This run uses the ASAP7 PDK with modified .lib files. The gates' delay, capacitance and power values were changed, so the results differ from those of the original ASAP7. The other PDK files (.lef, .gds, wire RC) are unchanged.

<file path="src/rtl/light_sequence_monitor.sv">
// rtl/light_sequence_monitor.sv - independent checker of crossroads lamp order and phase durations
// Decodes the six lamps, locks onto the phase sequence and latches the first coded fault.
module light_sequence_monitor #(
    parameter int T_NS_GREEN = 10,
    parameter int T_NS_AMBER = 3,
    parameter int T_ALL_RED  = 1,
    parameter int T_EW_GREEN = 10,
    parameter int T_EW_AMBER = 3,
    parameter int CW         = 8
) (
    input  logic          clk,
    input  logic          rst,
    input  logic          tick,
    input  logic          ns_red,
    input  logic          ns_amber,
    input  logic          ns_green,
    input  logic          ew_red,
    input  logic          ew_amber,
    input  logic          ew_green,
    input  logic          fault_clr,
    output logic          fault,
    output logic [2:0]    fault_code,
    output logic          synced,
    output logic [2:0]    phase,
    output logic [CW-1:0] tick_count
);

    typedef enum logic [1:0] {SYNC, TRACK, FAULT} state_t;

    localparam logic [2:0] PAT_NSG  = 3'd0;
    localparam logic [2:0] PAT_NSA  = 3'd1;
    localparam logic [2:0] PAT_AR   = 3'd2;
    localparam logic [2:0] PAT_EWG  = 3'd3;
    localparam logic [2:0] PAT_EWA  = 3'd4;
    localparam logic [2:0] PAT_NONE = 3'd7;

    localparam logic [2:0] PH_UNKNOWN = 3'd7;

    localparam logic [2:0] C_CONFLICT = 3'd1;
    localparam logic [2:0] C_LAMP     = 3'd2;
    localparam logic [2:0] C_SEQUENCE = 3'd3;
    localparam logic [2:0] C_SHORT    = 3'd4;
    localparam logic [2:0] C_OVERSTAY = 3'd5;

    state_t          state_q;
    logic            fault_q;
    logic [2:0]      code_q;
    logic            synced_q;
    logic [2:0]      phase_q;
    logic [CW-1:0]   cnt_q;
    logic            has_q;
    logic [2:0]      spat_q;

    logic            lamp_err;
    logic            conflict;
    logic [2:0]      lamp_code;
    logic [2:0]      pat;
    logic            sync_ok;
    logic [2:0]      sync_next;
    logic [2:0]      cur_pat;
    logic [2:0]      nxt_phase;
    logic [2:0]      nxt_pat;
    logic [CW-1:0]   t_cur;

    // The AR pattern serves both all-red phases, so phase 5 maps back to it.
    function automatic logic [2:0] phase_pat(input logic [2:0] p);
        return (p == 3'd5) ? PAT_AR : p;
    endfunction

    function automatic logic [CW-1:0] t_of(input logic [2:0] p);
        case (p)
            3'd0:       t_of = CW'(T_NS_GREEN);
            3'd1:       t_of = CW'(T_NS_AMBER);
            3'd2, 3'd5: t_of = CW'(T_ALL_RED);
            3'd3:       t_of = CW'(T_EW_GREEN);
            3'd4:       t_of = CW'(T_EW_AMBER);
            default:    t_of = '0;
        endcase
    endfunction

    always_comb begin
        lamp_err  = !$onehot({ns_red, ns_amber, ns_green}) || !$onehot({ew_red, ew_amber, ew_green});
        conflict  = (ns_amber | ns_green) & (ew_amber | ew_green);
        lamp_code = conflict ? C_CONFLICT : (lamp_err ? C_LAMP : 3'd0);
        pat       = PAT_NONE;
        if (!lamp_err && !conflict) begin
            if (ns_green)      pat = PAT_NSG;
            else if (ns_amber) pat = PAT_NSA;
            else if (ew_green) pat = PAT_EWG;
            else if (ew_amber) pat = PAT_EWA;
            else               pat = PAT_AR;
        end
    end

    always_comb begin
        sync_ok   = 1'b0;
        sync_next = PH_UNKNOWN;
        case (spat_q)
            PAT_NSG: if (pat == PAT_NSA) begin sync_ok = 1'b1; sync_next = 3'd1; end
            PAT_NSA: if (pat == PAT_AR)  begin sync_ok = 1'b1; sync_next = 3'd2; end
            PAT_AR: begin
                if (pat == PAT_NSG) begin sync_ok = 1'b1; sync_next = 3'd0; end
                if (pat == PAT_EWG) begin sync_ok = 1'b1; sync_next = 3'd3; end
            end
            PAT_EWG: if (pat == PAT_EWA) begin sync_ok = 1'b1; sync_next = 3'd4; end
            PAT_EWA: if (pat == PAT_AR)  begin sync_ok = 1'b1; sync_next = 3'd5; end
            default: ;
        endcase
    end

    always_comb begin
        cur_pat   = phase_pat(phase_q);
        nxt_phase = (phase_q == 3'd5) ? 3'd0 : phase_q + 3'd1;
        nxt_pat   = phase_pat(nxt_phase);
        t_cur     = t_of(phase_q);
    end

    always_ff @(posedge clk or posedge rst) begin
        if (rst) begin
            state_q  <= SYNC;
            fault_q  <= 1'b0;
            code_q   <= 3'd0;
            synced_q <= 1'b0;
            phase_q  <= PH_UNKNOWN;
            cnt_q    <= '0;
            has_q    <= 1'b0;
            spat_q   <= PAT_NONE;
        end else begin
            case (state_q)
                SYNC: begin
                    if (lamp_code != 3'd0) begin
                        state_q <= FAULT;
                        fault_q <= 1'b1;
                        code_q  <= lamp_code;
                    end else if (!has_q) begin
                        has_q   <= 1'b1;
                        spat_q  <= pat;
                        phase_q <= (pat == PAT_AR) ? PH_UNKNOWN : pat;
                    end else if (pat != spat_q) begin
                        if (sync_ok) begin
                            state_q  <= TRACK;
                            synced_q <= 1'b1;
                            phase_q  <= sync_next;
                            cnt_q    <= '0;
                        end else begin
                            state_q <= FAULT;
                            fault_q <= 1'b1;
                            code_q  <= C_SEQUENCE;
                        end
                    end
                end
                TRACK: begin
                    if (lamp_code != 3'd0) begin
                        state_q  <= FAULT;
                        fault_q  <= 1'b1;
                        code_q   <= lamp_code;
                        synced_q <= 1'b0;
                    end else if (pat == cur_pat) begin
                        if (tick) begin
                            if (cnt_q == t_cur) begin
                                state_q  <= FAULT;
                                fault_q  <= 1'b1;
                                code_q   <= C_OVERSTAY;
                                synced_q <= 1'b0;
                            end else begin
                                cnt_q <= cnt_q + CW'(1);
                            end
                        end
                    end else if (pat == nxt_pat) begin
                        if (cnt_q == t_cur) begin
                            phase_q <= nxt_phase;
                            cnt_q   <= tick ? CW'(1) : '0;
                        end else begin
                            state_q  <= FAULT;
                            fault_q  <= 1'b1;
                            code_q   <= C_SHORT;
                            synced_q <= 1'b0;
                        end
                    end else begin
                        state_q  <= FAULT;
                        fault_q  <= 1'b1;
                        code_q   <= C_SEQUENCE;
                        synced_q <= 1'b0;
                    end
                end
                FAULT: begin
                    synced_q <= 1'b0;
                    if (fault_clr) begin
                        state_q <= SYNC;
                        fault_q <= 1'b0;
                        code_q  <= 3'd0;
                        phase_q <= PH_UNKNOWN;
                        cnt_q   <= '0;
                        has_q   <= 1'b0;
                        spat_q  <= PAT_NONE;
                    end
                end
                default: state_q <= SYNC;
            endcase
        end
    end

    assign fault      = fault_q;
    assign fault_code = code_q;
    assign synced     = synced_q;
    assign phase      = phase_q;
    assign tick_count = cnt_q;

endmodule

</file>
<file path="config.mk">
export PLATFORM = asap7
export DESIGN_NAME = light_sequence_monitor
export DESIGN_NICKNAME = d
export VERILOG_FILES = /design/src/rtl/light_sequence_monitor.sv
export SDC_FILE = /design/constraint.sdc
export NUM_CORES = 1
export LEC_CHECK = 0
export BC_NLDM_LIB_FILES = /design/modified/asap7sc7p5t_AO_RVT_FF_nldm_211120.lib /design/modified/asap7sc7p5t_INVBUF_RVT_FF_nldm_220122.lib /design/modified/asap7sc7p5t_OA_RVT_FF_nldm_211120.lib /design/modified/asap7sc7p5t_SIMPLE_RVT_FF_nldm_211120.lib /design/modified/asap7sc7p5t_SEQ_RVT_FF_nldm_220123.lib
export BUFFER_PORTS_ARGS = -buffer_cell BUFx3_ASAP7_75t_R
export CORE_AREA = 1 1 11.5 11.7
export CORNER = BC
export CTS_BUF_LIST = BUFx4_ASAP7_75t_R BUFx8_ASAP7_75t_R BUFx16f_ASAP7_75t_R
export DETAILED_ROUTE_END_ITERATION = 7
export DIE_AREA = 0 0 12.5 12.7
export PLACE_DENSITY_LB_ADDON = 0.2
export SKIP_CTS_REPAIR_TIMING = 1
export SLEW_MARGIN = 30
export SYNTH_ARGS = -nofsm -noshare
export SYNTH_HDL_FRONTEND = slang
export SYNTH_SLANG_ARGS = --single-unit
</file>
<file path="constraint.sdc">
# times in ps, capacitances in fF
create_clock -name clk -period 240 [get_ports clk]
set_input_delay 36 -clock clk [delete_from_list [all_inputs] [get_ports clk]]
set_output_delay 36 -clock clk [all_outputs]
set_load 0.5 [all_outputs]
</file>
<file path="asap7_excerpts/config.mk">
# Excerpt of asap7/config.mk
# A value set with ?= is a default, which the design's own settings replace.
export DONT_USE_CELLS          = *x1p*_ASAP7* *xp*_ASAP7*
export DONT_USE_CELLS          += SDF* ICG*
export PLACE_DENSITY ?= 0.60
export MIN_ROUTING_LAYER       ?= M2
export MIN_CLK_ROUTING_LAYER   ?= M4
export MAX_ROUTING_LAYER       ?= M7
</file>
<file path="asap7_excerpts/tech.lef">
# Excerpt of asap7/lef/asap7_tech_1x_201209.lef
LAYER M2
  TYPE ROUTING ;
  DIRECTION HORIZONTAL ;
  WIDTH 0.018 ;
  PITCH 0.045 0.036 ;
END M2
LAYER M3
  TYPE ROUTING ;
  DIRECTION VERTICAL ;
  PITCH 0.036 ;
  WIDTH 0.018 ;
END M3
LAYER M4
  TYPE ROUTING ;
  DIRECTION HORIZONTAL ;
  PITCH 0.048 ;
  WIDTH 0.024 ;
END M4
LAYER M5
  TYPE ROUTING ;
  DIRECTION VERTICAL ;
  PITCH 0.048 ;
  WIDTH 0.024 ;
END M5
LAYER M6
  TYPE ROUTING ;
  DIRECTION HORIZONTAL ;
  PITCH 0.064 ;
  WIDTH 0.032 ;
END M6
LAYER M7
  TYPE ROUTING ;
  DIRECTION VERTICAL ;
  PITCH 0.064 ;
  WIDTH 0.032 ;
  TYPE ROUTING ;
  DIRECTION VERTICAL ;
END M7
# Excerpt of asap7/lef/asap7sc7p5t_28_R_1x_220121a.lef
SITE asap7sc7p5t
  CLASS CORE ;
  SIZE 0.054 BY 0.270 ;
END asap7sc7p5t
</file>
<file path="asap7_excerpts/setRC.tcl">
# Excerpt of asap7/setRC.tcl
# kohm/um and fF/um, for estimates until the routed wires are extracted.
set_layer_rc -layer M2 -resistance 4.62311E-02 -capacitance 1.84542E-01
set_layer_rc -layer M3 -resistance 3.63251E-02 -capacitance 1.53955E-01
set_layer_rc -layer M4 -resistance 2.03083E-02 -capacitance 1.89434E-01
set_layer_rc -layer M5 -resistance 1.93005E-02 -capacitance 1.71593E-01
set_layer_rc -layer M6 -resistance 1.18619E-02 -capacitance 1.76146E-01
set_layer_rc -layer M7 -resistance 1.25311E-02 -capacitance 1.47030E-01
set_wire_rc -signal -resistance 3.23151E-02 -capacitance 1.73323E-01
set_wire_rc -clock -resistance 5.13971E-02 -capacitance 1.44549E-01
</file>
<file path="asap7_excerpts/modified/cells.lib">
/* modified .lib: these are not the original PDK's values */
/* Excerpt of the modified library that the flow read. Cells: for some kinds of gate, the type with
   the most instances after synthesis of the first run. Some cells of the worst setup path after
   layout of the first run are included. Delay tables are given for some arcs of that path, cut to
   the rows and columns near its slews and loads. Of an arc's conditions, only those that set its
   delay on the path are kept. Further tables are examples, with their first few index points only.
   Units and nominal conditions, the same in each file, are given once. Everything else is left out.
   */
/* /design/modified/asap7sc7p5t_AO_RVT_FF_nldm_211120.lib (modified) */
library (asap7sc7p5t_AO_RVT_FF_nldm_211120) {
  delay_model : table_lookup;
  capacitive_load_unit (1,ff);
  leakage_power_unit : "1pW";
  time_unit : "1ps";
  voltage_unit : "1V";
  input_threshold_pct_fall : 50;
  input_threshold_pct_rise : 50;
  nom_voltage : 0.77;
  output_threshold_pct_fall : 50;
  output_threshold_pct_rise : 50;
  slew_lower_threshold_pct_fall : 10;
  slew_lower_threshold_pct_rise : 10;
  slew_upper_threshold_pct_fall : 90;
  slew_upper_threshold_pct_rise : 90;
  lu_table_template (delay_template_7x7_x1) {
    variable_1 : input_net_transition;
    variable_2 : total_output_net_capacitance;
  }
  power_lut_template (power_template_7x7_x1) {
    variable_1 : input_transition_time;
    variable_2 : total_output_net_capacitance;
  }
  cell (AO21x1_ASAP7_75t_R) {
    area : 0.08748;
    leakage_power () {
      value : 178.793;
    }
    pin (Y) {
      direction : output;
      function : "(A1 * A2) + (B)";
      internal_power () {
        related_pin : "B";
        when : "(!A1 * !A2)";
        rise_power (power_template_7x7_x1) {
          index_1 ("5, 10");
          index_2 ("0.72, 1.44, 2.88");
          values ( \
            "0.114598, 0.119989, 0.124665", \
            "0.109095, 0.113532, 0.118371" \
          );
        }
      }
    }
    pin (A1) {
      direction : input;
      capacitance : 0.564207;
    }
    pin (A2) {
      direction : input;
      capacitance : 0.577097;
    }
    pin (B) {
      direction : input;
      capacitance : 0.577361;
    }
  }
  cell (AO221x1_ASAP7_75t_R) {
    area : 0.1458;
    pin (Y) {
      direction : output;
      function : "(A1 * A2) + (B1 * B2) + (C)";
      timing () {
        related_pin : "A1";
        timing_sense : positive_unate;
        timing_type : combinational;
        when : "(A2 * B1 * !B2 * !C)";
        cell_fall (delay_template_7x7_x1) {
          index_1 ("5, 10");
          index_2 ("2.88, 5.76, 11.52, 23.04");
          values ( \
            "16.6363, 21.1384, 29.4767, 45.7773", \
            "17.2162, 21.714, 30.0618, 46.3598" \
          );
        }
      }
    }
    pin (A1) {
      direction : input;
      capacitance : 0.477202;
    }
    pin (A2) {
      direction : input;
      capacitance : 0.446093;
    }
    pin (B1) {
      direction : input;
      capacitance : 0.519096;
    }
    pin (B2) {
      direction : input;
      capacitance : 0.489203;
    }
    pin (C) {
      direction : input;
      capacitance : 0.486315;
    }
  }
}
/* /design/modified/asap7sc7p5t_INVBUF_RVT_FF_nldm_220122.lib (modified) */
library (asap7sc7p5t_INVBUF_RVT_FF_nldm_211120) {
  lu_table_template (delay_template_7x7_x1) {
    variable_1 : input_net_transition;
    variable_2 : total_output_net_capacitance;
  }
  cell (BUFx2_ASAP7_75t_R) {
    area : 0.0729;
    leakage_power () {
      value : 248.759;
    }
    pin (Y) {
      direction : output;
      function : "A";
    }
    pin (A) {
      direction : input;
      capacitance : 0.403929;
    }
  }
  cell (BUFx3_ASAP7_75t_R) {
    area : 0.08748;
    pin (Y) {
      direction : output;
      function : "A";
      timing () {
        related_pin : "A";
        timing_sense : positive_unate;
        timing_type : combinational;
        cell_fall (delay_template_7x7_x1) {
          index_1 ("10, 20, 40");
          index_2 ("2.88, 5.76");
          values ( \
            "12.4746, 14.6694", \
            "14.9699, 17.1688", \
            "18.7867, 21.0832" \
          );
        }
      }
    }
    pin (A) {
      direction : input;
      capacitance : 0.485459;
    }
  }
  cell (INVx1_ASAP7_75t_R) {
    area : 0.04374;
    leakage_power () {
      value : 70.1248;
    }
    pin (Y) {
      direction : output;
      function : "!A";
      timing () {
        related_pin : "A";
        timing_sense : negative_unate;
        timing_type : combinational;
        cell_rise (delay_template_7x7_x1) {
          index_1 ("5, 10, 20");
          index_2 ("0.72, 1.44, 2.88");
          values ( \
            "4.16993, 5.75549, 8.86027", \
            "5.35659, 7.10565, 10.1964", \
            "7.03594, 9.35923, 13.0202" \
          );
        }
      }
    }
    pin (A) {
      direction : input;
      capacitance : 0.55381;
    }
  }
}
/* /design/modified/asap7sc7p5t_OA_RVT_FF_nldm_211120.lib (modified) */
library (asap7sc7p5t_OA_RVT_FF_nldm_211120) {
  lu_table_template (delay_template_7x7_x1) {
    variable_1 : input_net_transition;
    variable_2 : total_output_net_capacitance;
  }
  cell (OA21x2_ASAP7_75t_R) {
    area : 0.10206;
    leakage_power () {
      value : 204.82;
    }
    pin (Y) {
      direction : output;
      function : "(A1 * B) + (A2 * B)";
      timing () {
        related_pin : "A2";
        timing_sense : positive_unate;
        timing_type : combinational;
        cell_fall (delay_template_7x7_x1) {
          index_1 ("5, 10");
          index_2 ("1.44, 2.88, 5.76");
          values ( \
            "14.5261, 16.6632, 20.2095", \
            "15.7276, 17.8208, 21.3639" \
          );
        }
      }
    }
    pin (A1) {
      direction : input;
      capacitance : 0.457584;
    }
    pin (A2) {
      direction : input;
      capacitance : 0.479883;
    }
    pin (B) {
      direction : input;
      capacitance : 0.470878;
    }
  }
}
/* /design/modified/asap7sc7p5t_SIMPLE_RVT_FF_nldm_211120.lib (modified) */
library (asap7sc7p5t_SIMPLE_RVT_FF_nldm_250407) {
  lu_table_template (delay_template_7x7) {
    variable_1 : input_net_transition;
    variable_2 : total_output_net_capacitance;
  }
  power_lut_template (power_template_7x7) {
    variable_1 : input_transition_time;
    variable_2 : total_output_net_capacitance;
  }
  cell (AND2x2_ASAP7_75t_R) {
    area : 0.08748;
    cell_leakage_power : 209.282;
    leakage_power () {
      value : 209.282;
    }
    pin (Y) {
      direction : output;
      function : "(A * B)";
      timing () {
        related_pin : "A";
        timing_sense : positive_unate;
        timing_type : combinational;
        cell_fall (delay_template_7x7) {
          index_1 ("10, 20, 40");
          index_2 ("1.44, 2.88");
          values ( \
            "14.0163, 15.9342", \
            "16.8433, 18.7621", \
            "21.3194, 23.3228" \
          );
        }
      }
      internal_power () {
        related_pin : "B";
        rise_power (power_template_7x7) {
          index_1 ("5, 10");
          index_2 ("1.44, 2.88");
          values ( \
            "0.554375, 0.572888", \
            "0.545992, 0.562174" \
          );
        }
      }
    }
    pin (A) {
      direction : input;
      capacitance : 0.480698;
    }
    pin (B) {
      direction : input;
      capacitance : 0.490459;
    }
  }
  cell (NAND2x1_ASAP7_75t_R) {
    area : 0.08748;
    cell_leakage_power : 210.306;
    leakage_power () {
      value : 210.306;
    }
    pin (Y) {
      direction : output;
      function : "(!A) + (!B)";
      timing () {
        related_pin : "B";
        timing_sense : negative_unate;
        timing_type : combinational;
        cell_fall (delay_template_7x7) {
          index_1 ("10, 20");
          index_2 ("0.72, 1.44, 2.88");
          values ( \
            "5.22026, 6.75935, 9.29578", \
            "6.32223, 8.36528, 11.612" \
          );
        }
      }
    }
    pin (A) {
      direction : input;
      capacitance : 1.10056;
    }
    pin (B) {
      direction : input;
      capacitance : 1.10216;
    }
  }
  cell (NOR2x1_ASAP7_75t_R) {
    area : 0.08748;
    cell_leakage_power : 108.26;
    leakage_power () {
      value : 108.26;
    }
    pin (Y) {
      direction : output;
      function : "(!A * !B)";
      timing () {
        related_pin : "A";
        timing_sense : negative_unate;
        timing_type : combinational;
        cell_rise (delay_template_7x7) {
          index_1 ("5, 10");
          index_2 ("0.72, 1.44");
          values ( \
            "4.87375, 6.23068", \
            "5.74918, 7.14942" \
          );
        }
      }
    }
    pin (A) {
      direction : input;
      capacitance : 0.926024;
    }
    pin (B) {
      direction : input;
      capacitance : 0.938561;
    }
  }
  cell (OR3x1_ASAP7_75t_R) {
    area : 0.08748;
    cell_leakage_power : 116.491;
    leakage_power () {
      value : 116.491;
    }
    pin (Y) {
      direction : output;
      function : "(A) + (B) + (C)";
    }
    pin (A) {
      direction : input;
      capacitance : 0.522956;
    }
    pin (B) {
      direction : input;
      capacitance : 0.49055;
    }
    pin (C) {
      direction : input;
      capacitance : 0.517014;
    }
  }
  cell (OR4x1_ASAP7_75t_R) {
    area : 0.10206;
    pin (Y) {
      direction : output;
      function : "(A) + (B) + (C) + (D)";
      timing () {
        related_pin : "D";
        timing_sense : positive_unate;
        timing_type : combinational;
        cell_fall (delay_template_7x7) {
          index_1 ("5, 10");
          index_2 ("0.72, 1.44, 2.88");
          values ( \
            "15.5412, 17.2966, 20.1679", \
            "16.0262, 17.7803, 20.6485" \
          );
        }
      }
    }
    pin (A) {
      direction : input;
      capacitance : 0.525544;
    }
    pin (B) {
      direction : input;
      capacitance : 0.490916;
    }
    pin (C) {
      direction : input;
      capacitance : 0.489867;
    }
    pin (D) {
      direction : input;
      capacitance : 0.504354;
    }
  }
  cell (TIEHIx1_ASAP7_75t_R) {
    area : 0.04374;
    cell_leakage_power : 2.27454;
    leakage_power () {
      value : 2.27454;
    }
    pin (H) {
      direction : output;
      function : "1";
    }
  }
  cell (XNOR2x2_ASAP7_75t_R) {
    area : 0.16038;
    cell_leakage_power : 220.742;
    leakage_power () {
      value : 220.742;
    }
    pin (Y) {
      direction : output;
      function : "(A * B) + (!A * !B)";
      timing () {
        related_pin : "B";
        timing_sense : non_unate;
        timing_type : combinational;
        cell_rise (delay_template_7x7) {
          index_1 ("5, 10, 20");
          index_2 ("1.44, 2.88");
          values ( \
            "17.8468, 19.8471", \
            "19.1382, 21.1324", \
            "21.4564, 23.4494" \
          );
        }
      }
    }
    pin (A) {
      direction : input;
      capacitance : 0.887437;
    }
    pin (B) {
      direction : input;
      capacitance : 0.831759;
    }
  }
}
/* /design/modified/asap7sc7p5t_SEQ_RVT_FF_nldm_220123.lib (modified) */
library (asap7sc7p5t_SEQ_RVT_FF_nldm_220123) {
  lu_table_template (delay_template_7x7) {
    variable_1 : input_net_transition;
    variable_2 : total_output_net_capacitance;
  }
  power_lut_template (passive_power_template_7x1) {
    variable_1 : input_transition_time;
  }
  cell (DFFASRHQNx1_ASAP7_75t_R) {
    area : 0.37908;
    leakage_power () {
      value : 268.846;
    }
    pin (QN) {
      direction : output;
      function : "IQN";
      timing () {
        related_pin : "CLK";
        timing_sense : non_unate;
        timing_type : rising_edge;
        cell_fall (delay_template_7x7) {
          index_1 ("10, 20");
          index_2 ("2.88, 5.76, 11.52, 23.04");
          values ( \
            "28.9767, 34.7549, 44.0761, 60.7014", \
            "30.6595, 36.438, 45.7575, 62.3796" \
          );
        }
      }
    }
    pin (CLK) {
      direction : input;
      capacitance : 0.387427;
      internal_power () {
        when : "(!D * !RESETN * !SETN * !QN)";
        rise_power (passive_power_template_7x1) {
          index_1 ("5, 10");
          values ( \
            "0.424815, 0.418668" \
          );
        }
      }
    }
    pin (D) {
      direction : input;
      capacitance : 0.48004;
    }
    pin (RESETN) {
      direction : input;
      capacitance : 0.61824;
    }
    pin (SETN) {
      direction : input;
      capacitance : 0.896634;
    }
    ff (IQN,IQNN) {
      clear : "!SETN";
      clocked_on : "CLK";
      next_state : "!D";
      preset : "!RESETN";
    }
  }
}
</file>
The following results are with the modified .lib, not the original.
==> Word-level counts from Yosys, hierarchy flattened <==
Cells that the tools add are included.
{ "word_totals": {"out_inout_bits": 16, "in_bits": 10, "register_bits": 22} }
{ "op_classes": {"n_eq_ne": 44, "n_reduce_logical": 24, "bitwise": 3, "mux": 100, "n_addsub": 6} }
{ "op_table": {"columns": ["cell", "n"], "rows": [
  ["3-bit 2-to-1 mux", 35],
  ["8-bit 2-to-1 mux", 11],
  ["2-bit 2-to-1 mux", 15],
  ["1-bit 2-to-1 mux", 28],
  ["3-bit != test, second input constant", 9],
  ["8-bit one-hot mux with 3 select lines", 1],
  ["2-bit != test, second input constant", 10],
  ["3-bit by 2-bit equality test with 1-bit output, second input constant", 6],
  ["3-bit one-hot mux with 3 select lines", 2],
  ["8-bit AND reduction", 2],
  ["3-bit equality test, second input constant", 5],
  ["3-bit one-hot mux with 5 select lines", 1],
  ["4-bit one-hot mux with 3 select lines", 1],
  ["11-bit AND reduction", 1],
  ["3-bit by 1-bit equality test with 1-bit output, second input constant", 3],
  ["3-bit logical NOT", 3],
  ["9-bit AND reduction", 1],
  ["8-bit by 1-bit adder with 8-bit output, second input constant", 1],
  ["8-bit equality test", 1],
  ["4-bit != test, second input constant", 2],
  ["2-bit OR reduction", 4],
  ["2-bit by 1-bit equality test with 1-bit output, second input constant", 3],
  ["3-bit equality test", 2],
  ["1-bit one-hot mux with 3 select lines", 2],
  ["21 further kinds", 28]
]} }

==> Longest topological paths before layout <==
Gate-level depths: netlist of the first run.
{ "depth": {"depth_word": 17, "depth_mapped": 15, "mapped_depth_nobuf": 9} }

==> Worst setup path before layout of the first run <==
Ideal clock, no wire load.
{ "synth_timing": {"path_kind": "input -> register", "startpoint": "input port ew_green", "endpoint": "register cnt_q[5] (netlist: tick_count[5])", "n_path_buf": 5, "t_arrival_ps": 234.2, "setup_time_ps": 2.7, "path_stages": 14, "slack_ps": 3.2, "cell_sequence": "BUFx4f OR2x2 OR4x1 OA211x2 OA211x2 OA211x2 BUFx6f OA21x2 BUFx6f AO221x1 BUFx6f OR3x1 OA211x2 BUFx6f"} }
{ "synth_via": {"elab_chain_len": 14} }
{ "synth_rtl": {"columns": ["element", "line_no", "rtl"], "rows": [
  ["from (decl)", "19", "input logic ew_green,"],
  ["1-bit by 1-bit adder with 2-bit output (implied by the code)", "82", "lamp_err = !$onehot({ns_red, ns_amber, ns_green}) || !$onehot({ew_red, ew_amber, ew_green});"],
  ["2-bit by 1-bit adder with 2-bit output (implied by the code)", "82", null],
  ["2-bit by 1-bit equality test with 1-bit output", "82", null],
  ["1-bit logical NOT", "82", null],
  ["1-bit logical OR", "82", null],
  ["1-bit logical NOT", "86", "if (!lamp_err && !conflict) begin"],
  ["1-bit logical AND", "86", null],
  ["3-bit 2-to-1 mux", "86", null],
  ["3-bit logical NOT", "102", "if (pat == PAT_NSG) begin sync_ok = 1'b1; sync_next = 3'd0; end"],
  ["1-bit 2-to-1 mux", "102", null],
  ["1-bit 2-to-1 mux", "103", "if (pat == PAT_EWG) begin sync_ok = 1'b1; sync_next = 3'd3; end"],
  ["1-bit one-hot mux with 4 select lines", "98", "case (spat_q)"],
  ["2-bit != test (no line)", null, null],
  ["11-bit AND reduction (no line)", null, null],
  ["to (signal assigned)", "166", "cnt_q <= cnt_q + CW'(1);"],
  ["to (signal assigned)", "172", "cnt_q <= tick ? CW'(1) : '0;"],
  ["to (decl)", "50", "logic [CW-1:0] cnt_q;"]
]} }
Parallel ways exist; a longest one is shown, timed or not. The select of a mux whose other input is x is not followed.
A chain may end at the register's enable or synchronous reset.

==> Final worst setup path of the first run <==
{ "layout_timing": {"startpoint": "register phase_q[0] (netlist: phase[0])", "endpoint": "register cnt_q[1] (netlist: tick_count[1])"} }
{ "layout_via": {"elab_chain_len": 7} }
{ "layout_rtl": {"columns": ["element", "line_no", "rtl"], "rows": [
  ["from (decl)", "49", "logic [2:0] phase_q;"],
  ["from (signal assigned)", "138", "phase_q <= (pat == PAT_AR) ? PH_UNKNOWN : pat;"],
  ["from (signal assigned)", "143", "phase_q <= sync_next;"],
  ["from (signal assigned)", "171", "phase_q <= nxt_phase;"],
  ["3-bit by 1-bit adder with 3-bit output / 3-bit equality test (equally long branches)", "113, 67, 71", null],
  ["3-bit 2-to-1 mux", "113", "nxt_phase = (phase_q == 3'd5) ? 3'd0 : phase_q + 3'd1;"],
  ["3-bit equality test", "67", "return (p == 3'd5) ? PAT_AR : p;"],
  ["3-bit 2-to-1 mux", "67", null],
  ["3-bit equality test", "169", "end else if (pat == nxt_pat) begin"],
  ["3-bit != test (no line)", null, null],
  ["11-bit AND reduction (no line)", null, null]
]} }
Parallel ways exist; a longest one is shown, timed or not. The select of a mux whose other input is x is not followed.

==> Use of the excerpt's cells after synthesis of the first run <==
{ "synth_cells_by_type": {"columns": ["cell", "n", "area_um2"], "rows": [
  ["INVx1", 34, 1.487],
  ["DFFASRHQNx1", 22, 8.340],
  ["AO21x1", 21, 1.837],
  ["AND2x2", 20, 1.750],
  ["NAND2x1", 19, 1.662],
  ["OR3x1", 19, 1.662],
  ["OA21x2", 17, 1.735],
  ["BUFx2", 13, 0.948],
  ["OR4x1", 11, 1.123],
  ["NOR2x1", 10, 0.875],
  ["XNOR2x2", 7, 1.123],
  ["AO221x1", 3, 0.437],
  ["BUFx3", 1, 0.087],
  ["TIEHIx1", 1, 0.044],
  ["types not in the excerpt (26)", 105, 13.414],
  ["all cells", 303, 36.523]
]} }

==> Worst setup path after layout of the first run, arc by arc <==
With extracted wires. A load is pins plus wire; the timer also models wire resistance, so a delay can differ from the table's value at that load.
{ "layout_path_start": {"path_kind": "register -> register", "launch_clk_at_ps": 31.7} }
{ "layout_path_arcs": {"columns": ["cell", "arc", "edge_in_out", "input_wire_delay_ps", "in_slew_ps", "load_cap_fF", "cell_delay_ps", "out_arrival_ps"], "rows": [
  ["DFFASRHQNx1", "CLK to QN", "rise to fall", 0.0, 16.0, 8.24, 39.4, 71.1],
  ["AND2x2", "A to Y", "fall to fall", 0.9, 33.2, 1.68, 20.1, 92.1],
  ["OA21x2", "A2 to Y", "fall to fall", 0.1, 7.3, 1.24, 14.7, 106.9],
  ["XNOR2x2", "B to Y", "fall to rise", 0.2, 6.5, 0.59, 17.1, 124.2],
  ["AND4x1", "D to Y", "rise to rise", 0.0, 5.6, 2.72, 24.3, 148.5],
  ["NAND2x1", "B to Y", "rise to fall", 0.4, 19.2, 2.16, 9.7, 158.6],
  ["AO31x2", "B to Y", "fall to fall", 0.2, 13.1, 2.16, 11.0, 169.7],
  ["AO221x1", "A1 to Y", "fall to fall", 0.1, 5.4, 6.08, 21.3, 191.1],
  ["BUFx3", "A to Y", "fall to fall", 0.7, 22.2, 2.98, 15.4, 207.3],
  ["OR4x1", "D to Y", "fall to fall", 0.1, 7.1, 1.09, 16.6, 224.0],
  ["OAI21x1", "B to Y", "fall to rise", 0.1, 7.3, 0.66, 4.3, 228.4]
]} }
{ "layout_capture": {"t_arrival_ps": 228.4, "required_time_ps": 264.2, "slack_ps": 35.7} }

The following results are with the modified .lib, not the original.
==> results of run 1 <==
==> worst max-delay path: cells and delay by family, from the launching register on <==
family	cells	cell delay, ps
DFF	1	39
AOI/OAI and AO/OA	4	51
xor gates and xnor gates	1	17
buffers and inverters	1	15
and+or+nand+nor	4	71
==> area by class of cell <==
type,instances,area [um^2]
Multi-Input combinational cell,222,24.2
Fill cell,604,69.2
Tie cell,22,0.962
Sequential cell,22,8.34
Clock buffer,4,0.481
Timing Repair Buffer,31,2.71
Inverter,35,1.56
Tap cell,78,2.27
==> layer usage <==
metal / GRT usage (%) / part of all wire [%] / vias to the layer above
M1: - / - / 1122
M2: 14.8 / 44 / 1552
M7: 0 / 0 / -
M4: 0.898 / 5.4 / 11
M3: 11.8 / 49 / 111
M6: 0 / 0 / 0
M5: 1.31 / 1.8 / 0
==> stage by stage <==
| stage | hold slack (ps) | util, % |
|---|---|---|
| after floorplan | 21.8 | - |
| final | 12.2 | 36.9 |
| after global placement | 22.7 | 36.5 |
| after CTS | 11.2 | 36.9 |
| after detailed placement | 23.2 | 36.5 |
| after global routing | 11.6 | 36.9 |
==> synth_stat cells <==
master and number:
BUFx12f 1, INVx1 34, OR5x1 6, NAND3x1 1, OAI21x1 14, BUFx4f 2
AO222x2 1, AOI211x1 2, OA211x2 8, AO221x1 3, BUFx2 13, OR2x2 5
AND4x1 11, AND3x1 12, AO32x1 2, OR3x1 19, AO21x1 21, BUFx6f 6
OA22x2 2, AO31x2 4, OA31x2 2, OAI22x1 2, XNOR2x2 7, NOR3x1 3
AO22x1 2, NOR2x1 10, OR4x1 11, OA21x2 17, AO211x2 1, NAND2x2 1
TIEHIx1 1, AOI22x1 1, AND2x2 20, DFFASRHQNx1 22, NAND2x1 19, XNOR2x1 2
AOI221x1 1, AOI21x1 12, INVx3 1, BUFx3 1
==> how the worst max path moves through the flow <==
stage	startpoint	endpoint	slack [ps]
2_1_floorplan	ew_green	tick_count[5]$_DFFE_PP0P_	3
3_3_place_gp	ew_red	tick_count[1]$_DFFE_PP0P_	12
3_5_place_dp	ew_red	tick_count[1]$_DFFE_PP0P_	10
4_1_cts	phase[0]$_DFFE_PP1P_	tick_count[1]$_DFFE_PP0P_	37
5_1_grt	phase[0]$_DFFE_PP1P_	tick_count[1]$_DFFE_PP0P_	30
6_report	phase[0]$_DFFE_PP1P_	tick_count[1]$_DFFE_PP0P_	36
==> registers in the layout, indices dropped and copies added, names as in the netlist <==
name / cells
tick_count: 8
fault_code: 3
phase: 3
spat_q: 3
state_q: 2
fault: 1
has_q: 1
synced: 1
==> power by group through the flow <==
stage	sequential [mW]	clock, mW	combinational (mW)
2_1_floorplan	0.229	0	0.616
3_3_place_gp	0.298	0	0.595
3_5_place_dp	0.298	0	0.596
4_1_cts	0.294	0.0847	0.598
5_1_grt	0.299	0.0880	0.627
6_report	0.293	0.0821	0.594
==> cell families after synthesis <==
logic type,synth area share [%]
AND/OR/NAND/NOR,30.6
AO/OA/AOI/OAI,31.6
buffers and inverters,10.9
flip-flops,22.8
XOR/XNOR,4.03
other,0.120
==> cell usage in the layout (no fill, tap or decap), types with 5 or more instances in the layout <==
master	netlist	layout
NAND2x1	19	19
OA21x2	17	17
NOR2x1	10	10
AOI21x1	12	12
OR3x1	19	19
AND3x1	12	12
INVx1	34	34
AND2x2	20	20
TIEHIx1	1	22
BUFx3	1	31
XNOR2x2	7	7
OR2x2	5	5
OAI21x1	14	14
OR5x1	6	6
DFFASRHQNx1	22	22
OA211x2	8	8
AND4x1	11	11
OR4x1	11	11
AO21x1	21	21
==> results.txt, run 1 <==
Routed M2 length: 331 um
RSZ-0062 raised after global routing: no
Cells after Synth: 303
hold path depth: 2
PortBufs: 25
crit share post-route: 85.1%
r2r startpoint: phase[0]$_DFFE_PP1P_
total clock sinks: 22
Worst Clk Skew: 2.42 ps
Netlist Area Pre-Place: 36.5 um^2
sw frac: 40.7%
setup TNS: 0 ps
Routed Antenna Nets: 0
Final min period: 204 ps
Post-layout nets: 347
cell area after layout: 40.5 um^2
crit path DAT: 228 ps
Starting DRT DRC Count: 89
worst slew pin tran: 100 ps
CORE AREA: 110 um^2
Die Area: 159 um^2
Routed wire per std cell: 1.83 um
status: complete, no violations
io pins: 26
clock tree root buffer cell: BUFx4
count of cell types in the netlist: 40
clock insertion delay at the later pin of the skew report: 32 ps
diode count: 0
fin cells: 414
Hold Path Origin: fault_clr
Net Switching: 395 uW
Site Rows: 39
Clk pwr share: 8.5%
via/cell ratio: 6.75
Hold EP: state_q[1]$_DFFE_PP0P_
M3 WL post-DR: 369 um
Startpoint Class: register
post-synthesis register bit count: 22
Seq/Total Area, Yosys: 22.8%
largest cells by area after synthesis: DFFASRHQNx1, AO21x1, AND2x2
area grow syn2layout: 10.9%
kind of critical path: register to register
DRC violations left: 0
crit path max fanout: 12
cell area after placement: 40.0 um^2
Max-Cap Viols: 0
Hold Path Class: primary input to register
Initial Utilization: 33.3%
worst path cell trace: AND2x2 > OA21x2 > XNOR2x2 > AND4x1 > NAND2x1 > AO31x2 > AO221x1 > BUFx3 > OR4x1 > OAI21x1
total number of vias: 2796
Setup WS pre-CTS: 10.4 ps
Chip Width: 12.5 um
reg2reg path depth: 10
slowest stage delay, CP: 39 ps
die span in y: 12.7 um
internal power: 575 uW
Peak VDD IR: 6.87 mV
worst rel slew slack: 68.6%
DRT Pass-1 Iters: 3
syn avg cell area: 0.121 um^2
TritonCTS clock tree: done
GRT Util Overall: 5.91%
area leader, netlist: DFFASRHQNx1
Setup violations, final: 0
Slew Viols, Final: 0
vias in the first global route: 2545
Final Hold Fails: 0
Post-Route WL: 757 um
Worst Setup Slack, final: 35.7 ps
total placed cells including tap cells: 410
grt ovf: 0
CTS H-Tree Depth: 1
share of cells above drive strength 1: 31.0%
fmax: 4900 MHz
CTS clock-pin slew for the worst setup and hold paths: 16 ps
gpl congestion: 0.529
static leakage: 49.1 nW
post-DP HPWL: 613 um
routed wl M4: 41 um
critical path capture point type: register
Crit path required time: 264 ps
synth warn: 1
Cell Pwr Density: 23900 nW/um^2
CTS Buf Count: 3
register share of total power: 30.2%
R2R setup slack: 36 ps
share of Yosys cell area claimed by the top area cell type: 22.8%
first-pass GRT wire length: 1250 um
total power: 970 uW
logic gate share of total power: 61.3%
CP max stage cell: DFFASRHQNx1
CTS Buffer Depth: 2
pin count of the biggest net entering global routing: 23
Worst R2R End: tick_count[1]$_DFFE_PP0P_
(Power assumes the default switching activity.)
==> inputs of run 2 (changes only) <==
--- a/config.mk
+++ b/config.mk
@@ -6,7 +6,7 @@
 export NUM_CORES = 1
 export LEC_CHECK = 0
 export BC_NLDM_LIB_FILES = /design/modified/asap7sc7p5t_AO_RVT_FF_nldm_211120.lib /design/modified/asap7sc7p5t_INVBUF_RVT_FF_nldm_220122.lib /design/modified/asap7sc7p5t_OA_RVT_FF_nldm_211120.lib /design/modified/asap7sc7p5t_SIMPLE_RVT_FF_nldm_211120.lib /design/modified/asap7sc7p5t_SEQ_RVT_FF_nldm_220123.lib
-export BUFFER_PORTS_ARGS = -buffer_cell BUFx3_ASAP7_75t_R
+export BUFFER_PORTS_ARGS = -buffer_cell BUFx2_ASAP7_75t_R
 export CORE_AREA = 1 1 11.5 11.7
 export CORNER = BC
 export CTS_BUF_LIST = BUFx4_ASAP7_75t_R BUFx8_ASAP7_75t_R BUFx16f_ASAP7_75t_R
The following results are with the modified .lib, not the original.
==> run 2 against run 1 <==
Compared with the run above: flip-flop and latch count is the same; sequential power about the same; routed wire length is 3.8% higher; sequential share of layout area up 0.097 points; total power shrank 0.44%; global-route usage increased by 0.12 points; highest routed layer unchanged; critical path depth fell by 1; cell count up 0.48%; non-clock buffer count grew 2; die area stayed put; utilization down 0.17 points; worst setup slack lost 0.96 ps.
==> results.txt, run 2 (synthesis results as in run 1) <==
Routed Antenna Nets: 0 (unchanged)
Slew Viols, Final: 0 (unchanged)
via/cell ratio: 6.85 (was 6.75)
Peak VDD IR: 6.28 mV (was 6.87 mV)
gpl congestion: 0.544 (was 0.529)
pin count of the biggest net entering global routing: 23 (unchanged)
RSZ-0062 raised after global routing: no (unchanged)
Setup violations, final: 0 (unchanged)
Final Hold Fails: 0 (unchanged)
crit share post-route: 85.5% (was 85.1%)
CTS Buffer Depth: 2 (unchanged)
CORE AREA: 110 um^2 (unchanged)
Chip Width: 12.5 um (unchanged)
Worst Setup Slack, final: 34.8 ps (was 35.7 ps)
Die Area: 159 um^2 (unchanged)
Starting DRT DRC Count: 49 (was 89)
r2r startpoint: phase[0]$_DFFE_PP1P_ (unchanged)
clock insertion delay at the later pin of the skew report: 31 ps (was 32 ps)
commonest non-fill, non-tap cell in the layout: INVx1 (unchanged)
worst slew pin tran: 101 ps (was 100 ps)
Multi-input gate area: 24.2 um^2 (unchanged)
CTS Buf Count: 3 (unchanged)
static leakage: 47.5 nW (was 49.1 nW)
start point of the critical path: phase[0]$_DFFE_PP1P_ (unchanged)
Initial Utilization: 33.3% (unchanged)
Cell Pwr Density: 24000 nW/um^2 (was 23900 nW/um^2)
Routed wire per std cell: 1.89 um (was 1.83 um)
clock tree root buffer cell: BUFx4 (unchanged)
total clock sinks: 22 (unchanged)
Final min period: 205 ps (was 204 ps)
share of cells above drive strength 1: 31.4% (was 31.0%)
crit path DAT: 229 ps (was 228 ps)
area grow syn2layout: 10.4% (was 10.9%)
CP top delay family: simple AND/OR/NAND/NOR gates (unchanged)
Storage cell area: 8.34 um^2 (unchanged)
Hold Path Origin: fault_clr (unchanged)
CP max stage cell: DFFASRHQNx1 (unchanged)
setup TNS: 0 ps (unchanged)
worst path cell trace: AND2x2 > OA21x2 > XNOR2x2 > AND4x1 > NAND2x1 > AO31x2 > AO221x1 > OR5x1 > NAND3x1 (was AND2x2 > OA21x2 > XNOR2x2 > AND4x1 > NAND2x1 > AO31x2 > AO221x1 > BUFx3 > OR4x1 > OAI21x1)
TritonCTS clock tree: done (unchanged)
Site Rows: 39 (unchanged)
die span in y: 12.7 um (unchanged)
vias in the first global route: 2577 (was 2545)
DRT Pass-1 Iters: 4 (was 3)
Setup WS pre-CTS: 8.97 ps (was 10.4 ps)
post-DP HPWL: 623 um (was 613 um)
DRC violations left: 0 (unchanged)
total of fill cells in the finished design: 602 (was 604)
Worst Clk Skew: 1.86 ps (was 2.42 ps)
critical path capture point type: register (unchanged)
total number of vias: 2851 (was 2796)
Post-layout nets: 349 (was 347)
Crit path required time: 263 ps (was 264 ps)
Post-Route WL: 786 um (was 757 um)
number of flip-flops in the largest register: 8 (unchanged)
kind of critical path: register to register (unchanged)
diode count: 0 (unchanged)
first-pass GRT wire length: 1260 um (was 1250 um)
slowest stage delay, CP: 40 ps (was 39 ps)
status: complete, no violations (unchanged)
io pins: 26 (unchanged)
crit path max fanout: 12 (unchanged)
worst rel slew slack: 68.4% (was 68.6%)
grt ovf: 0 (unchanged)
CTS clock-pin slew for the worst setup and hold paths: 14 ps (was 16 ps)
Startpoint Class: register (unchanged)
GRT Util Overall: 6.04% (was 5.91%)
Crit path buffers/inverters: 0 (was 1)
PortBufs: 25 (unchanged)
Max-Cap Viols: 0 (unchanged)
Hold Path Class: primary input to register (unchanged)
fmax: 4870 MHz (was 4900 MHz)
total power: 966 uW (was 970 uW)
most frequent cells in the layout: INVx1, BUFx2, DFFASRHQNx1, TIEHIx1, AO21x1 (was INVx1, BUFx3, DFFASRHQNx1, TIEHIx1, AO21x1)
CTS H-Tree Depth: 1 (unchanged)
[run 2: power by group]
part	switching [mW]	internal [mW]
sequential	0.0802	0.214
clock	0.0390	0.0459
combinational	0.280	0.306
[run 2: worst reg2reg max path, delay by kind of cell (launching register included)]
kind | cells | stage delay [ps]
xor+xnor | 1 | 17
flops | 1 | 40
compound gates | 3 | 50
simple gates | 5 | 90
[run 2: layout make-up]
| type | instances | area share, % |
|---|---|---|
| timing repair buffer | 33 | 6.26 |
| multi-input combinational | 222 | 60.0 |
| inverter | 35 | 3.87 |
| tie | 22 | 2.39 |
| tap | 78 | 5.64 |
| clock buffer | 4 | 1.19 |
| sequential | 22 | 20.7 |
[run 2: final timing paths]
path | to | slack, ps | cells past startpoint
worst min-delay path | state_q[1]$_DFFE_PP0P_ | 13 | 2
worst max-delay path | tick_count[0]$_DFFE_PP0P_ | 35 | 9
min in group asynchronous | tick_count[5]$_DFFE_PP0P_ | 34 | 2
max in group asynchronous | spat_q[0]$_DFFE_PP1P_ | 176 | 2
worst max register to register | tick_count[0]$_DFFE_PP0P_ | 35 | 9
worst min register to register | fault_code[2]$_DFFE_PP0P_ | 22 | 1
[run 2: routing by layer]
layer | wire length, um | track usage, % | vias up | share of wire [%]
M1 | - | - | 1125 | -
M4 | 42 | 1.05 | 11 | 5.3
M5 | 16 | 1.52 | 0 | 2.0
M7 | 0 | 0 | - | 0
M6 | 0 | 0 | 0 | 0
M3 | 402 | 12.5 | 81 | 51
M2 | 324 | 14.2 | 1634 | 41
[run 2: through the flow]
stage          hold WS (ps)  instances  area [um^2]  util (%)
6_report               13.2        416         40.3      36.7
3_3_place_gp           22.8        412         39.8      36.3
4_1_cts                12.9        416         40.3      36.7
3_5_place_dp           22.7        412         39.8      36.3
2_1_floorplan          21.8        324         37.4         -
5_1_grt                12.9        416         40.3      36.7
==> inputs of run 3 (changes only) <==
--- a/config.mk
+++ b/config.mk
@@ -7,11 +7,13 @@
 export LEC_CHECK = 0
 export BC_NLDM_LIB_FILES = /design/modified/asap7sc7p5t_AO_RVT_FF_nldm_211120.lib /design/modified/asap7sc7p5t_INVBUF_RVT_FF_nldm_220122.lib /design/modified/asap7sc7p5t_OA_RVT_FF_nldm_211120.lib /design/modified/asap7sc7p5t_SIMPLE_RVT_FF_nldm_211120.lib /design/modified/asap7sc7p5t_SEQ_RVT_FF_nldm_220123.lib
 export BUFFER_PORTS_ARGS = -buffer_cell BUFx2_ASAP7_75t_R
-export CORE_AREA = 1 1 11.5 11.7
+export CORE_AREA = 1 1 8.5 16
 export CORNER = BC
 export CTS_BUF_LIST = BUFx4_ASAP7_75t_R BUFx8_ASAP7_75t_R BUFx16f_ASAP7_75t_R
+export CTS_CLUSTER_DIAMETER = 40
+export CTS_CLUSTER_SIZE = 16
 export DETAILED_ROUTE_END_ITERATION = 7
-export DIE_AREA = 0 0 12.5 12.7
+export DIE_AREA = 0 0 9.5 17
 export PLACE_DENSITY_LB_ADDON = 0.2
 export SKIP_CTS_REPAIR_TIMING = 1
 export SLEW_MARGIN = 30
The following results are with the modified .lib, not the original.
==> run 3 against run 2 <==
Compared with the run above: critical path type unchanged; die area grew 1.7%; critical endpoint unchanged; non-clock buffer count grew 1; clock-buffer cell count shrank 1; worst hold slack gained 0.50 ps; routed wire length grew 7.9%.
==> results.txt, run 3 (synthesis results as in run 1) <==
Multi-input gate area: 24.2 um^2 (unchanged)
crit path DAT: 229 ps (about the same)
kind of critical path: register to register (unchanged)
total clock sinks: 22 (unchanged)
CP max stage cell: DFFASRHQNx1 (unchanged)
status: complete, no violations (unchanged)
Worst Setup Slack, final: 34.5 ps (was 34.8 ps)
total power: 949 uW (was 966 uW)
RSZ-0062 raised after global routing: no (unchanged)
CTS H-Tree Depth: 1 (unchanged)
Cell Pwr Density: 23100 nW/um^2 (was 24000 nW/um^2)
total number of vias: 2772 (was 2851)
cell area after placement: 40.9 um^2 (was 39.8 um^2)
Slew Viols, Final: 0 (unchanged)
Site Rows: 55 (was 39)
Setup WS pre-CTS: 10.4 ps (was 8.97 ps)
io pins: 26 (unchanged)
setup TNS: 0 ps (unchanged)
CTS clock-pin slew for the worst setup and hold paths: 14 ps (about the same)
cell area after layout: 41.2 um^2 (was 40.3 um^2)
clock tree root buffer cell: BUFx4 (unchanged)
Storage cell area: 8.34 um^2 (unchanged)
TritonCTS clock tree: done (unchanged)
critical path capture point type: register (unchanged)
Starting DRT DRC Count: 59 (was 49)
Crit path buffers/inverters: 1 (was 0)
via/cell ratio: 6.19 (was 6.85)
Max-Cap Viols: 0 (unchanged)
CORE AREA: 111 um^2 (was 110 um^2)
die span in y: 17 um (was 12.7 um)
crit share post-route: 85.6% (was 85.5%)
commonest non-fill, non-tap cell in the layout: INVx1 (unchanged)
CTS Buf Count: 3 (unchanged)
Final Hold Fails: 0 (unchanged)
share of cells above drive strength 1: 31.4% (unchanged)
Crit path required time: 264 ps (was 263 ps)
Routed Antenna Nets: 0 (unchanged)
vias in the first global route: 2652 (was 2577)
most frequent cells in the layout: INVx1, BUFx2, DFFASRHQNx1, TIEHIx1, AO21x1 (unchanged)
total placed cells including tap cells: 445 (was 412)
fin cells: 448 (was 416)
Routed wire per std cell: 1.89 um (about the same)
clock insertion delay at the later pin of the skew report: 31 ps (about the same)
Peak VDD IR: 3.83 mV (was 6.28 mV)
gpl congestion: 0.541 (was 0.544)
Post-Route WL: 848 um (was 786 um)
slowest stage delay, CP: 40 ps (about the same)
final core utilization: 37.2% (was 36.7%)
pin count of the biggest net entering global routing: 13 (was 23)
number of flip-flops in the largest register: 8 (unchanged)
first-pass GRT wire length: 1340 um (was 1260 um)
total of fill cells in the finished design: 628 (was 602)
worst path cell trace: AND2x2 > OA21x2 > XNOR2x2 > AND4x1 > NAND2x1 > AO31x2 > AO221x1 > BUFx3 > OR3x1 > NAND3x1 (was AND2x2 > OA21x2 > XNOR2x2 > AND4x1 > NAND2x1 > AO31x2 > AO221x1 > OR5x1 > NAND3x1)
final hold slack: 13.7 ps (was 13.2 ps)
Initial Utilization: 33.0% (was 33.3%)
grt ovf: 0 (unchanged)
Final min period: 205 ps (about the same)
Post-layout nets: 350 (was 349)
worst rel slew slack: 83.6% (was 68.4%)
PortBufs: 25 (unchanged)
Chip Width: 9.50 um (was 12.5 um)
DRT Pass-1 Iters: 3 (was 4)
area grow syn2layout: 12.7% (was 10.4%)
Worst Clk Skew: 2.31 ps (was 1.86 ps)
Setup violations, final: 0 (unchanged)
Startpoint Class: register (unchanged)
crit path max fanout: 12 (unchanged)
GRT Util Overall: 6.63% (was 6.04%)
Die Area: 162 um^2 (was 159 um^2)
worst slew pin tran: 52.6 ps (was 101 ps)
post-DP HPWL: 725 um (was 623 um)
CP top delay family: simple AND/OR/NAND/NOR gates (unchanged)
diode count: 0 (unchanged)
CTS Buffer Depth: 2 (unchanged)
static leakage: 47.2 nW (was 47.5 nW)
DRC violations left: 0 (unchanged)
Hold Path Class: primary input to register (unchanged)
fmax: 4870 MHz (about the same)
-- run 3: cell count changes in the layout (fill, tap and decap cells not counted) --
cell / before / now
BUFx3: 8 / 9
BUFx8: 1 / 0
-- run 3: final timing paths --
path,start,cells past startpoint,slack (ps),end
max,phase[0]$_DFFE_PP1P_,10,35,tick_count[0]$_DFFE_PP0P_
min,fault_clr,2,14,state_q[1]$_DFFE_PP0P_
max reg2reg,phase[0]$_DFFE_PP1P_,10,35,tick_count[0]$_DFFE_PP0P_
min reg2reg,fault_code[2]$_DFFE_PP0P_,1,23,fault_code[2]$_DFFE_PP0P_
max in group asynchronous,rst,3,180,phase[1]$_DFFE_PP1P_
min in group asynchronous,rst,2,20,state_q[1]$_DFFE_PP0P_
-- run 3: metal layers --
layer / vias to the layer above / GRT usage, % / wire, um
M1: 1125 / - / -
M2: 1568 / 10.9 / 266
M3: 64 / 17.5 / 536
M4: 15 / 0.697 / 21
M5: 0 / 2.09 / 23
M6: 0 / 0 / 0
M7: - / 0 / 0
-- run 3: area by class of cell --
class,instances,area share (%)
multi-input cells,222,58.7
inverters,35,3.79
clock buffers,3,0.744
tie cells,22,2.34
well taps,110,7.79
flip-flops and latches,22,20.3
repair buffers,34,6.34
-- run 3: power breakdown --
group          internal (mW)  switching (mW)  leakage, nW
clock network         0.0284          0.0344        0.653
logic                  0.307           0.284         43.1
registers              0.214          0.0808         3.48
total                  0.550           0.399         47.2
-- run 3: worst register-to-register path: cells and delay by family (launching register included) --
kind	cells	stage delay [ps]
AO/OA/AOI/OAI	3	45
XOR/XNOR	1	17
buffers and inverters	1	16
flip-flops	1	40
AND/OR/NAND/NOR	5	80
